$ cat config.mk
export PLATFORM = asap7
export DESIGN_NAME = bus_dest_regs
export DESIGN_NICKNAME = d
export VERILOG_FILES = /design/src/rtl/bus_dest_regs_pkg.sv /design/src/rtl/bus_dest_regs_inc_reg.sv /design/src/rtl/bus_dest_regs.sv
export SDC_FILE = /design/constraint.sdc
export NUM_CORES = 1
export LEC_CHECK = 0
export BUFFER_PORTS_ARGS = -buffer_cell BUFx2_ASAP7_75t_R
export CORE_ASPECT_RATIO = 0.6
export CORE_MARGIN = 1.2
export CORE_UTILIZATION = 54
export CORNER = WC
export DETAILED_ROUTE_END_ITERATION = 8
export PLACE_DENSITY = 0.82
export SLEW_MARGIN = 15
export SYNTH_ARGS = -nofsm -noshare
export SYNTH_HDL_FRONTEND = slang
export SYNTH_SLANG_ARGS = --single-unit
$ cat constraint.sdc
# times in ps, capacitances in fF
create_clock -name clk -period 890 [get_ports clk]
set_clock_uncertainty 5 [all_clocks]
set_input_delay 267 -clock clk [delete_from_list [all_inputs] [get_ports clk]]
set_output_delay 267 -clock clk [all_outputs]
set_load 5 [all_outputs]
$ cat src/rtl/bus_dest_regs_pkg.sv
// Shared encoding for the CPU data bus: destination/source select codes and the
// write-side FSM state type.
package bus_dest_regs_pkg;

  localparam logic [3:0] LD_DATAMEM = 4'd0;
  localparam logic [3:0] LD_R       = 4'd1;
  localparam logic [3:0] LD_IR      = 4'd2;
  localparam logic [3:0] LD_RL      = 4'd3;
  localparam logic [3:0] LD_RC      = 4'd4;
  localparam logic [3:0] LD_RP      = 4'd5;
  localparam logic [3:0] LD_RQ      = 4'd6;
  localparam logic [3:0] LD_R1      = 4'd7;
  localparam logic [3:0] LD_ACC     = 4'd8;
  localparam logic [3:0] LD_IDLE    = 4'd9;

  // RC, RP, RQ, R1 occupy consecutive codes starting at LD_RC
  localparam int NUM_INC_REGS = 4;

  typedef enum logic {
    ST_IDLE     = 1'b0,
    ST_MEM_WAIT = 1'b1
  } wr_state_e;

  function automatic logic is_reg_code(input logic [3:0] code);
    return (code >= LD_R) && (code <= LD_ACC);
  endfunction

endpackage

$ cat src/rtl/bus_dest_regs_inc_reg.sv
// bus_inc_reg: loadable register with +1 increment; a load in the same cycle
// overrides the increment.
module bus_inc_reg #(
  parameter int WIDTH = 12
) (
  input  logic             clk,
  input  logic             rst,
  input  logic             load_en,
  input  logic             inc_en,
  input  logic [WIDTH-1:0] load_data,
  output logic [WIDTH-1:0] q
);

  logic [WIDTH-1:0] q_reg;
  logic [WIDTH-1:0] q_next;

  always_comb begin
    q_next = q_reg;
    if (load_en) begin
      q_next = load_data;
    end else if (inc_en) begin
      q_next = q_reg + WIDTH'(1);
    end
  end

  always_ff @(posedge clk or posedge rst) begin
    if (rst) begin
      q_reg <= '0;
    end else begin
      q_reg <= q_next;
    end
  end

  assign q = q_reg;

endmodule

$ cat src/rtl/bus_dest_regs.sv
// Bus destination side: captures bus_in into the register or memory selected by
// load_sel. Optional write statistics counter enabled by BUS_DEST_STATS_EN.
module bus_dest_regs
  import bus_dest_regs_pkg::*;
#(
  parameter int MEM_WIDTH = 12,
  parameter int INS_WIDTH = 8
) (
  input  logic                 clk,
  input  logic                 rst,
  input  logic [MEM_WIDTH-1:0] bus_in,
  input  logic [3:0]           load_sel,
  input  logic                 load_valid,
  output logic                 load_ready,
  input  logic [3:0]           inc_en,
  output logic                 mem_wr_req,
  output logic [MEM_WIDTH-1:0] mem_wr_data,
  input  logic                 mem_wr_ack,
  output logic [MEM_WIDTH-1:0] R,
  output logic [MEM_WIDTH-1:0] RL,
  output logic [MEM_WIDTH-1:0] RC,
  output logic [MEM_WIDTH-1:0] RP,
  output logic [MEM_WIDTH-1:0] RQ,
  output logic [MEM_WIDTH-1:0] R1,
  output logic [MEM_WIDTH-1:0] ACC,
  output logic [INS_WIDTH-1:0] IR
`ifdef BUS_DEST_STATS_EN
  ,
  output logic [15:0]          wr_count
`endif
);

  wr_state_e            state_reg, state_next;
  logic                 mem_wr_req_reg, mem_wr_req_next;
  logic [MEM_WIDTH-1:0] mem_wr_data_reg, mem_wr_data_next;
  logic                 accept;
  logic                 mem_done;

  logic [MEM_WIDTH-1:0] r_reg, rl_reg, acc_reg;
  logic [INS_WIDTH-1:0] ir_reg;
  logic [MEM_WIDTH-1:0] inc_q [NUM_INC_REGS];

  assign load_ready = (state_reg == ST_IDLE);
  assign accept     = load_valid && load_ready;
  assign mem_done   = (state_reg == ST_MEM_WAIT) && mem_wr_ack;

  always_comb begin
    state_next       = state_reg;
    mem_wr_req_next  = mem_wr_req_reg;
    mem_wr_data_next = mem_wr_data_reg;
    case (state_reg)
      ST_IDLE: begin
        if (accept && (load_sel == LD_DATAMEM)) begin
          state_next       = ST_MEM_WAIT;
          mem_wr_req_next  = 1'b1;
          mem_wr_data_next = bus_in;
        end
      end
      ST_MEM_WAIT: begin
        // request and data stay frozen until the memory acknowledges
        if (mem_wr_ack) begin
          state_next      = ST_IDLE;
          mem_wr_req_next = 1'b0;
        end
      end
      default: begin
        state_next      = ST_IDLE;
        mem_wr_req_next = 1'b0;
      end
    endcase
  end

  always_ff @(posedge clk or posedge rst) begin
    if (rst) begin
      state_reg       <= ST_IDLE;
      mem_wr_req_reg  <= 1'b0;
      mem_wr_data_reg <= '0;
    end else begin
      state_reg       <= state_next;
      mem_wr_req_reg  <= mem_wr_req_next;
      mem_wr_data_reg <= mem_wr_data_next;
    end
  end

  assign mem_wr_req  = mem_wr_req_reg;
  assign mem_wr_data = mem_wr_data_reg;

  always_ff @(posedge clk or posedge rst) begin
    if (rst) begin
      r_reg   <= '0;
      rl_reg  <= '0;
      acc_reg <= '0;
      ir_reg  <= '0;
    end else if (accept) begin
      case (load_sel)
        LD_R:    r_reg   <= bus_in;
        LD_RL:   rl_reg  <= bus_in;
        LD_ACC:  acc_reg <= bus_in;
        LD_IR:   ir_reg  <= bus_in[INS_WIDTH-1:0];
        default: ;
      endcase
    end
  end

  genvar gi;
  generate
    for (gi = 0; gi < NUM_INC_REGS; gi++) begin : g_inc
      bus_inc_reg #(
        .WIDTH(MEM_WIDTH)
      ) u_inc_reg (
        .clk      (clk),
        .rst      (rst),
        .load_en  (accept && (load_sel == (LD_RC + 4'(gi)))),
        .inc_en   (inc_en[gi]),
        .load_data(bus_in),
        .q        (inc_q[gi])
      );
    end
  endgenerate

  assign R   = r_reg;
  assign RL  = rl_reg;
  assign ACC = acc_reg;
  assign IR  = ir_reg;
  assign RC  = inc_q[0];
  assign RP  = inc_q[1];
  assign RQ  = inc_q[2];
  assign R1  = inc_q[3];

`ifdef BUS_DEST_STATS_EN
  logic [15:0] wr_count_reg;

  // counts register loads and completed memory writes, saturating
  always_ff @(posedge clk or posedge rst) begin
    if (rst) begin
      wr_count_reg <= '0;
    end else if (((accept && is_reg_code(load_sel)) || mem_done) &&
                 (wr_count_reg != 16'hFFFF)) begin
      wr_count_reg <= wr_count_reg + 16'd1;
    end
  end

  assign wr_count = wr_count_reg;
`else
  logic unused_mem_done;
  assign unused_mem_done = mem_done;
`endif

endmodule

==> results of run 1 <==
logic make-up (layout without fill, tap and decap cells):
group                  after synthesis  count (layout)  synth area share
XOR/XNOR                            27              27            0.0526
other                                1             106          0.000531
flip-flops                         106             106             0.488
AND/OR/NAND/NOR                    180             180             0.202
buffers and inverters              147             267            0.0897
AO/OA/AOI/OAI                      127             127             0.167
layer usage:
| metal | up-vias | part of all wire |
|---|---|---|
| M2 | 3343 | 0.35 |
| M3 | 545 | 0.45 |
| M4 | 71 | 0.16 |
| M1 | 2229 | - |
| M5 | 0 | 0.035 |
| M7 | - | 0 |
| M6 | 0 | 0 |
power groups by stage:
stage,combinational (uW),sequential [uW],clock (uW)
after floorplan,193,190,0
after global routing,258,195,64.7
after CTS,249,192,61.1
final,248,193,61.4
after global placement,245,194,0
after detailed placement,248,195,0
cell type report:
cell class                      count  area [um2]
Timing Repair Buffer              135        10.0
Fill cell                         761        47.3
Tap cell                           68        1.98
Clock buffer                       12        1.47
Tie cell                          106        4.64
Multi-Input combinational cell    334        34.8
Inverter                          117        5.16
Sequential cell                   106        40.2
Clock inverter                      3       0.262
cells in the mapped netlist (all sizes together):
cell       count  area, um2
AO31           5       1.17
AO22           5      0.656
NOR2           4      0.350
INV          117       5.12
OA221          1      0.233
AOI22          1      0.146
OR2           10      0.875
AO21          37       3.24
DFFASRHQN    106       40.2
AO211          1      0.233
OR3           31       2.71
OR5            6      0.700
NAND3          2      0.321
AND5           3      0.350
BUF           30       2.27
OR4           29       2.99
TIEHI          1     0.0437
AND4           3      0.306
OA211          5      0.583
OA21          60       6.12
AND3           5      0.437
AND2          36       3.15
NAND2         51       4.46
XNOR2         27       4.33
OAI21         12       1.40
path summary, 6_finish.rpt:
check	from	end	cells after the start
worst max-delay path	state_reg	load_ready	1
worst min-delay path	mem_wr_req	mem_wr_req	1
worst max register to register	state_reg	ACC[8]	7
worst min register to register	mem_wr_req	mem_wr_req	1
max in group asynchronous	rst	g_inc[3].u_inc_reg.q[11]	3
min in group asynchronous	rst	g_inc[0].u_inc_reg.q[10]	2
stage by stage:
stage | total power [uW] | hold WS (ps) | setup WS, ps
floorplan | 383 | 78.0 | 119
global placement | 439 | 81.4 | 229
detailed placement | 443 | 82.9 | 222
CTS | 502 | 82.0 | 297
global route | 518 | 86.2 | 286
finish | 502 | 82.1 | 299
cells in the final DEF (no fill, tap or decap), drive strengths merged, types with 6 or more instances in the layout:
cell type / instances
BUF: 147
OR3: 31
OR4: 29
OA21: 60
OAI21: 12
OR2: 10
OR5: 6
INV: 120
XNOR2: 27
DFFASRHQN: 106
NAND2: 51
AND2: 36
TIEHI: 106
AO21: 37
==> results.rst, run 1 <==
.. list-table::
   :header-rows: 1

   * - Metric
     - Value
   * - Cell at the root of the clock tree
     - BUFx4
   * - TritonCTS clock tree
     - built
   * - Category of cells accounting for the largest share of critical-path delay
     - flip-flops
   * - Antenna cells
     - 0
   * - GR Util M2
     - 0.270
   * - Worst-case clock buffer depth
     - 2
   * - Synthesized area per cell
     - 0.140 um2
   * - Average wire length per cell after detail routing
     - 2.21 um
   * - Fin util
     - 0.676
   * - Number of warnings issued by yosys
     - 1
   * - Sequential share of power
     - 0.384
   * - Clock network latency to the later pin of the worst-skew pair
     - about 98 ps
   * - Net switching fraction of the power
     - 0.416
   * - Leak pwr
     - 0.892 uW
   * - Worst max-slew margin expressed relative to the limit
     - 0.293
   * - TritonCTS buffer count
     - 9
   * - First-pass GRT wire length
     - 2990 um
   * - Reported net switching power
     - between 200 and 250 uW
   * - Maximum net fanout on the critical path
     - 9
   * - Total of flip-flops plus latches after synthesis
     - about 110
   * - Post-Place Cells
     - about 860
   * - Worst-case vdd ir drop
     - 0.00275 V
   * - Overall Global Routing Usage
     - 0.109
   * - Standard cell core area
     - about 150 um2
   * - Final Hold Fails
     - 0
   * - Non-Filler Instances
     - between 800 and 900
   * - Synthesized netlist cell count
     - 588
   * - Critical Path End Type
     - output port
   * - Total congestion overflow after global routing
     - 0
   * - Combinational power share
     - 0.494
   * - Final layout net count
     - 833
   * - Final count of pins violating max slew
     - 0
   * - Finished layout cell area
     - 98.5 um2
   * - Critical path cell sequence
     - BUFx2
   * - Outcome
     - complete, no violations
   * - Via count
     - 6188
   * - Instance area after placement
     - 96.5 um2
   * - Slowest cell on the critical path
     - DFFASRHQNx1
   * - Post-synth design cell area
     - roughly 80 um2
   * - Total Negative Setup Slacks
     - 0 ps
   * - Depth of the CTS H-tree
     - 3
   * - Final RePlAce weighted congestion
     - 0.546
   * - Max stage delay on crit path
     - 151 ps
   * - Number of flip-flops in the largest register
     - 48
   * - Number of design rule violations left after detail routing
     - 0
   * - Routed wire length on M3
     - slightly below 900 um
   * - Buffers added on ports
     - 129
   * - Full die area
     - about 220 um2
   * - Setup violation total in the final timing report
     - 0
   * - Detailed-route wire length
     - 1950 um
   * - Post-CTS Setup Repair Bufs
     - 0
   * - Part of the power in the clock network
     - 0.122
   * - Sort of element at the start of the critical path
     - flop
   * - Routed M2 length
     - 687 um
   * - Worst setup path class
     - flop to output port
   * - Horiz. Die Dim
     - 18.3 um
   * - TritonRoute pass-1 iters
     - 4
   * - Residual antenna-violating net count after detailed routing
     - 0
   * - Number of hold-repair buffers added at the cts stage
     - 0
   * - RSZ-0062 raised after global routing
     - no
   * - Period Utilization, post-route
     - 0.664
   * - Required arrival time at the worst endpoint
     - around 620 ps
   * - Proportion of layout cells with a drive suffix above 1
     - 0.367
   * - PD cells
     - between 5000 and 6000 nW/um2
   * - I/O pin count
     - 130
   * - Starting DRC count in detailed routing
     - about 140
   * - CP Buf/Inv Count
     - 1
   * - Fraction of M3 tracks used by global routing
     - 0.200
   * - Post-synth cell types
     - 28
   * - Maximum clock rate
     - 1.69 GHz
   * - Final critical delay including setup and external delays
     - 591 ps
   * - Max capacitance violation total
     - 0
   * - Most Crowded Layer GR
     - M2
   * - Pin count of the biggest net entering global routing
     - 65
   * - M4 wirelength from detailed routing
     - 312 um
   * - Register clock-pin slew on the reported worst setup and hold paths
     - about 46 ps
   * - Gates resized, CTS repair
     - 0
   * - Average vias per placed instance
     - 7.02
   * - HPWL reported at the end of detailed placement
     - 1420 um
   * - Worst endpoint data arrival time
     - approximately 320 ps
   * - Setup slack on the worst flop-to-flop path
     - 400 ps
   * - Internal power contribution
     - 292 uW
   * - Floorplan die height
     - 12.0 um
   * - GR Layer Usage M4
     - 0.0400
   * - Layout-stage area growth over the synthesis result
     - 19.6%
   * - Hold WC Path Type
     - flop to flop
   * - Number of placement rows
     - 34
   * - Transition time at the pin with the least slew margin
     - 226 ps
   * - Starting density of the core
     - 0.565
   * - Number of global-route vias before repair
     - approximately 5600
   * - Share of synthesized area occupied by flip-flops and latches
     - 0.488
   * - Total number of clock tree sinks
     - about 110
Power figures use the tool's default switching activity.
==> run 2, diff against run 1 <==
--- a/config.mk
+++ b/config.mk
@@ -8,10 +8,10 @@
 export BUFFER_PORTS_ARGS = -buffer_cell BUFx2_ASAP7_75t_R
 export CORE_ASPECT_RATIO = 0.6
 export CORE_MARGIN = 1.2
-export CORE_UTILIZATION = 54
+export CORE_UTILIZATION = 51
 export CORNER = WC
 export DETAILED_ROUTE_END_ITERATION = 8
-export PLACE_DENSITY = 0.82
+export PLACE_DENSITY = 0.81
 export SLEW_MARGIN = 15
 export SYNTH_ARGS = -nofsm -noshare
 export SYNTH_HDL_FRONTEND = slang
==> constraint.sdc (replaced) <==
# times in ps, capacitances in fF
create_clock -name clk -period 490 [get_ports clk]
set_clock_uncertainty 5 [all_clocks]
set_input_delay 147 -clock clk [delete_from_list [all_inputs] [get_ports clk]]
set_output_delay 147 -clock clk [all_outputs]
set_load 5 [all_outputs]
==> run 2 against run 1 <==
Effect of this change: design area grew 1.3%; core utilization down 3.1 points; clock-buffer cell count unchanged; critical path type unchanged.
==> results.rst, run 2 (synthesis results as in run 1) <==
.. list-table::
   :header-rows: 1

   * - Metric
     - Value
   * - Total congestion overflow after global routing
     - 0
   * - Transition time at the pin with the least slew margin
     - 158 ps
   * - Standard cell core area
     - 155 um2
   * - Outcome
     - complete, no violations
   * - Worst-case vdd ir drop
     - between 0.005 and 0.006 V
   * - Final Hold Fails
     - 0
   * - RSZ-0062 raised after global routing
     - no
   * - Number of flip-flops in the largest register
     - between 40 and 50
   * - Required arrival time at the worst endpoint
     - about 340 ps
   * - Proportion of layout cells with a drive suffix above 1
     - 0.376
   * - Overall Global Routing Usage
     - 0.105
   * - Routed wire length on M3
     - 888 um
   * - Total number of clock tree sinks
     - 106
   * - Total Negative Setup Slacks
     - 0 ps
   * - Via count
     - 6304
   * - Number of hold-repair buffers added at the cts stage
     - 0
   * - Post-CTS Setup Repair Bufs
     - 0
   * - Register clock-pin slew on the reported worst setup and hold paths
     - between 40 and 50 ps
   * - Starting DRC count in detailed routing
     - 197
   * - Starting density of the core
     - 0.533
   * - Gates resized, CTS repair
     - 0
   * - Setup violation total in the final timing report
     - 0
   * - Total design power
     - 913 uW
   * - Worst max-slew margin expressed relative to the limit
     - 0.505
   * - Post-Place Cells
     - 879
   * - Number of global-route vias before repair
     - 5790
   * - Critical path cell sequence
     - BUFx2 > BUFx2
   * - Antenna cells
     - 0
   * - Leak pwr
     - 0.920 uW
   * - Final RePlAce weighted congestion
     - 0.547
   * - Max capacitance violation total
     - 0
   * - HPWL reported at the end of detailed placement
     - 1480 um
   * - Final count of pins violating max slew
     - 0
   * - Worst setup path class
     - flop to output port
   * - PD cells
     - 9150 nW/um2
   * - Average wire length per cell after detail routing
     - 2.23 um
   * - Depth of the CTS H-tree
     - 3
   * - I/O pin count
     - 130
   * - Max stage delay on crit path
     - between 100 and 150 ps
   * - Horiz. Die Dim
     - 18.8 um
   * - Sort of element at the start of the critical path
     - flop
   * - Instance area after placement
     - about 98 um2
   * - Detailed-route wire length
     - 2000 um
   * - Worst endpoint data arrival time
     - 313 ps
   * - Number of design rule violations left after detail routing
     - 0
   * - Maximum net fanout on the critical path
     - 6
   * - Full die area
     - 230 um2
   * - Cell at the root of the clock tree
     - BUFx4
   * - Worst-case clock buffer depth
     - 2
   * - Average vias per placed instance
     - 7.04
   * - Finished layout cell area
     - 99.7 um2
   * - M4 wirelength from detailed routing
     - 310 um
   * - Most frequent cells in the layout
     - BUFx2, INVx1, DFFASRHQNx1, TIEHIx1, OA21x2
   * - Number of placement rows
     - 35
   * - Routed M2 length
     - 719 um
   * - Residual antenna-violating net count after detailed routing
     - 0
   * - CP most frequent cell
     - BUFx2
   * - Slowest cell on the critical path
     - DFFASRHQNx1
   * - Layout-stage area growth over the synthesis result
     - 21.1%
   * - Hold WC Path Type
     - input pin to flop
   * - Non-Filler Instances
     - 895
   * - Worst slack at placement
     - 8.49 ps
   * - Most common cell after layout, fill and taps aside
     - BUFx2
   * - Final critical delay including setup and external delays
     - 465 ps
   * - Final layout net count
     - 845
   * - Clock network latency to the later pin of the worst-skew pair
     - between 90 and 100 ps
   * - Buffers added on ports
     - 129
   * - TritonCTS buffer count
     - 9
   * - Floorplan die height
     - ~12 um
   * - Period Utilization, post-route
     - 0.948
   * - TritonRoute pass-1 iters
     - 4
   * - Maximum clock rate
     - about 2.2 GHz
   * - Critical Path End Type
     - output port
   * - First-pass GRT wire length
     - 3050 um
   * - Pin count of the biggest net entering global routing
     - 42
   * - Post-route worst setup slack
     - 25.4 ps
   * - TritonCTS clock tree
     - built
run 2: cell types whose count changed in the layout (fill, tap and decap cells not counted), sizes merged:
cell	previous run	this run
BUF	147	159
run 2: final cells by class:
| cell class | count | area, um2 |
|---|---|---|
| fillers | 810 | 54.9 |
| flip-flops and latches | 106 | 40.2 |
| multi-input cells | 334 | 34.8 |
| repair buffers | 147 | 11.2 |
| inverters | 117 | 5.16 |
| tie cells | 106 | 4.64 |
| well taps | 70 | 2.04 |
| clock buffers | 12 | 1.44 |
| clock inverters | 3 | 0.277 |
run 2: where the power goes:
part	internal [uW]	leakage (uW)	switching (uW)
clock network	44.9	0.0293	64.8
registers	287	0.275	62.8
logic	198	0.615	254
total	530	0.920	382
run 2: routing by layer:
layer,vias to the layer above,global-route usage,part of all wire
M7,-,0,0
M2,3460,0.268,0.36
M3,519,0.188,0.44
M4,72,0.0335,0.16
M6,0,0,0
M5,0,0.0286,0.039
M1,2253,-,-
run 2: final timing paths:
path / startpoint / end / slack, ps / cells past startpoint
worst max-delay path: state_reg / load_ready / 25 / 2
worst min-delay path: mem_wr_ack / state_reg / 53 / 2
worst max register to register: state_reg / g_inc[2].u_inc_reg.q[0] / 61 / 6
worst min register to register: mem_wr_req / mem_wr_req / 84 / 1
max in group asynchronous: rst / g_inc[1].u_inc_reg.q[1] / 274 / 3
min in group asynchronous: rst / RL[7] / 65 / 2
run 2: metrics by stage:
step,utilization,hold WS [ps]
finish,0.645,52.7
detailed placement,0.633,84.0
global placement,0.633,82.0
global route,0.645,47.7
CTS,0.645,52.5
floorplan,-,78.0
run 2: worst max-delay path, delay by kind of cell, from the launching register on:
| family | cells | cell delay [ps] |
|---|---|---|
| flops | 1 | 108 |
| buf+inv | 2 | 106 |
==> run 3, diff against run 2 <==
--- a/config.mk
+++ b/config.mk
@@ -12,6 +12,7 @@
 export CORNER = WC
 export DETAILED_ROUTE_END_ITERATION = 8
 export PLACE_DENSITY = 0.81
+export SKIP_CTS_REPAIR_TIMING = 1
 export SLEW_MARGIN = 15
 export SYNTH_ARGS = -nofsm -noshare
 export SYNTH_HDL_FRONTEND = slang
==> constraint.sdc (replaced) <==
# times in ps, capacitances in fF
create_clock -name clk -period 490 [get_ports clk]
set_clock_uncertainty 5 [all_clocks]
set_input_delay 147 -clock clk [delete_from_list [all_inputs] [get_ports clk]]
set_output_delay 147 -clock clk [all_outputs]
set_load 1 [all_outputs]
==> run 3 against run 2 <==
Effect of this change: routed wire length fell by 0.10%; design area barely moved; core utilization barely moved; sequential power barely moved; sequential share of layout area barely moved; largest cell class unchanged; highest routed layer unchanged; non-clock buffer count fell by 1; worst hold slack improved by 0.094 ps.
==> results.rst, run 3 (synthesis results as in run 1) <==
.. list-table::
   :header-rows: 1

   * - Metric
     - Value
   * - Starting DRC count in detailed routing
     - 196
   * - Worst-case vdd ir drop
     - 0.00420 V
   * - HPWL reported at the end of detailed placement
     - 1480 um
   * - Maximum clock rate
     - ~2.1 GHz
   * - RSZ-0062 raised after global routing
     - no
   * - Footprint of the flip-flops and latches
     - approximately 40 um2
   * - Hold WC Path Type
     - input pin to flop
   * - Detailed-route wire length
     - 2000 um
   * - Worst slack at placement
     - roughly 8.5 ps
   * - Total congestion overflow after global routing
     - 0
   * - Routed wire length on M3
     - roughly 890 um
   * - Sort of element at the start of the critical path
     - flop
   * - Max capacitance violation total
     - 0
   * - M4 wirelength from detailed routing
     - ~310 um
   * - Via count
     - 6291
   * - Average wire length per cell after detail routing
     - 2.23 um
   * - Clock network latency to the later pin of the worst-skew pair
     - 98 ps
   * - Worst max-slew margin expressed relative to the limit
     - 0.488
   * - Starting density of the core
     - 0.533
   * - Outcome
     - complete, no violations
   * - Critical Path End Type
     - output port
   * - Required arrival time at the worst endpoint
     - about 340 ps
   * - Routed M2 length
     - between 700 and 800 um
   * - Final critical delay including setup and external delays
     - 472 ps
   * - Residual antenna-violating net count after detailed routing
     - 0
   * - Worst endpoint data arrival time
     - 320 ps
   * - Number of design rule violations left after detail routing
     - 0
   * - TritonRoute pass-1 iters
     - 4
   * - Total design power
     - 802 uW
   * - I/O pin count
     - 130
   * - Overall Global Routing Usage
     - 0.105
   * - Number of flip-flops in the largest register
     - 48
   * - Internal power contribution
     - 528 uW
   * - Horiz. Die Dim
     - 18.8 um
   * - Part of the power in the clock network
     - 0.137
   * - PD cells
     - 8040 nW/um2
   * - Worst setup path class
     - flop to output port
   * - Fin util
     - 0.645
   * - Sequential share of power
     - 0.437
   * - Total number of clock tree sinks
     - 106
   * - Maximum net fanout on the critical path
     - 6
   * - Combinational power share
     - 0.426
   * - Final count of pins violating max slew
     - 0
   * - Pin count of the biggest net entering global routing
     - 42
   * - Transition time at the pin with the least slew margin
     - 164 ps
   * - Final Hold Fails
     - 0
   * - Non-Filler Instances
     - slightly below 900
   * - Fillers
     - 810
   * - TritonCTS buffer count
     - 9
   * - Proportion of layout cells with a drive suffix above 1
     - 0.375
   * - Most common cell after layout, fill and taps aside
     - BUFx2
   * - Buffers added on ports
     - 129
   * - Register clock-pin slew on the reported worst setup and hold paths
     - 46 ps
   * - Standard cell core area
     - 155 um2
   * - Net switching fraction of the power
     - 0.341
   * - Cell at the root of the clock tree
     - BUFx4
   * - Final RePlAce weighted congestion
     - about 0.55
   * - Average vias per placed instance
     - 7.04
   * - Number of placement rows
     - 35
   * - First-pass GRT wire length
     - 3050 um
   * - Number of global-route vias before repair
     - between 5000 and 6000
   * - Worst-case clock buffer depth
     - 2
   * - Post-Place Cells
     - 879
   * - Leak pwr
     - 0.918 uW
   * - TritonCTS clock tree
     - built
   * - Depth of the CTS H-tree
     - 3
   * - Combined area of the multi-input logic cells
     - between 30 and 40 um2
   * - Floorplan die height
     - roughly 12 um
   * - Setup violation total in the final timing report
     - 0
   * - Total Negative Setup Slacks
     - 0 ps
   * - Antenna cells
     - 0
   * - Most frequent cells in the layout
     - BUFx2, INVx1, DFFASRHQNx1, TIEHIx1, OA21x2
   * - Final layout net count
     - about 840
   * - Post-route worst setup slack
     - 18.1 ps
   * - Period Utilization, post-route
     - 0.963
   * - Layout-stage area growth over the synthesis result
     - 21.0%
   * - Reported net switching power
     - 273 uW
   * - Full die area
     - between 200 and 250 um2
-- run 3: cell types whose count changed in the layout (fill, tap and decap cells not counted), sizes merged --
cell	delta
BUF	-1
-- run 3: path summary, 6_finish.rpt --
kind,cells after the start,slack (ps),start,end
setup / recovery,2,18,state_reg,load_ready
hold / removal,2,53,mem_wr_ack,state_reg
setup reg to reg,5,64,state_reg,g_inc[1].u_inc_reg.q[10]
hold reg to reg,1,84,mem_wr_req,mem_wr_req
max in group asynchronous,3,272,rst,g_inc[1].u_inc_reg.q[1]
min in group asynchronous,2,64,rst,RL[7]
-- run 3: worst max-delay path: stages (launching register included) --
cell         delay [ps]
DFFASRHQNx1         121
BUFx2                61
BUFx2                39
-- run 3: final cells by class --
class | instances | share of cell area
clock buffers | 12 | 0.0145
clock inverters | 3 | 0.00278
inverters | 117 | 0.0518
multi-input cells | 334 | 0.349
flip-flops and latches | 106 | 0.403
well taps | 70 | 0.0205
tie cells | 106 | 0.0465
repair buffers | 146 | 0.112
-- run 3: metrics by stage --
stage / instance area (um2) / hold slack (ps)
after floorplan: 87.0 / 78.0
after global placement: 97.9 / 82.0
after detailed placement: 97.9 / 84.0
after CTS: 99.7 / 52.5
after global routing: 99.7 / 47.7
final: 99.7 / 52.8
-- run 3: power by group through the flow --
stage               logic, uW  clock network, uW  registers [uW]
finish                    342                110             350
global route              360                116             355
CTS                       344                110             349
detailed placement        342                  0             355
global placement          337                  0             352
floorplan                 241                  0             344
-- run 3: per-layer routing --
layer | up-vias | track usage | part of all wire
M2 | 3449 | 0.268 | 0.36
M5 | 0 | 0.0286 | 0.040
M3 | 517 | 0.188 | 0.44
M6 | 0 | 0 | 0
M7 | - | 0 | 0
M4 | 74 | 0.0335 | 0.16
M1 | 2251 | - | -
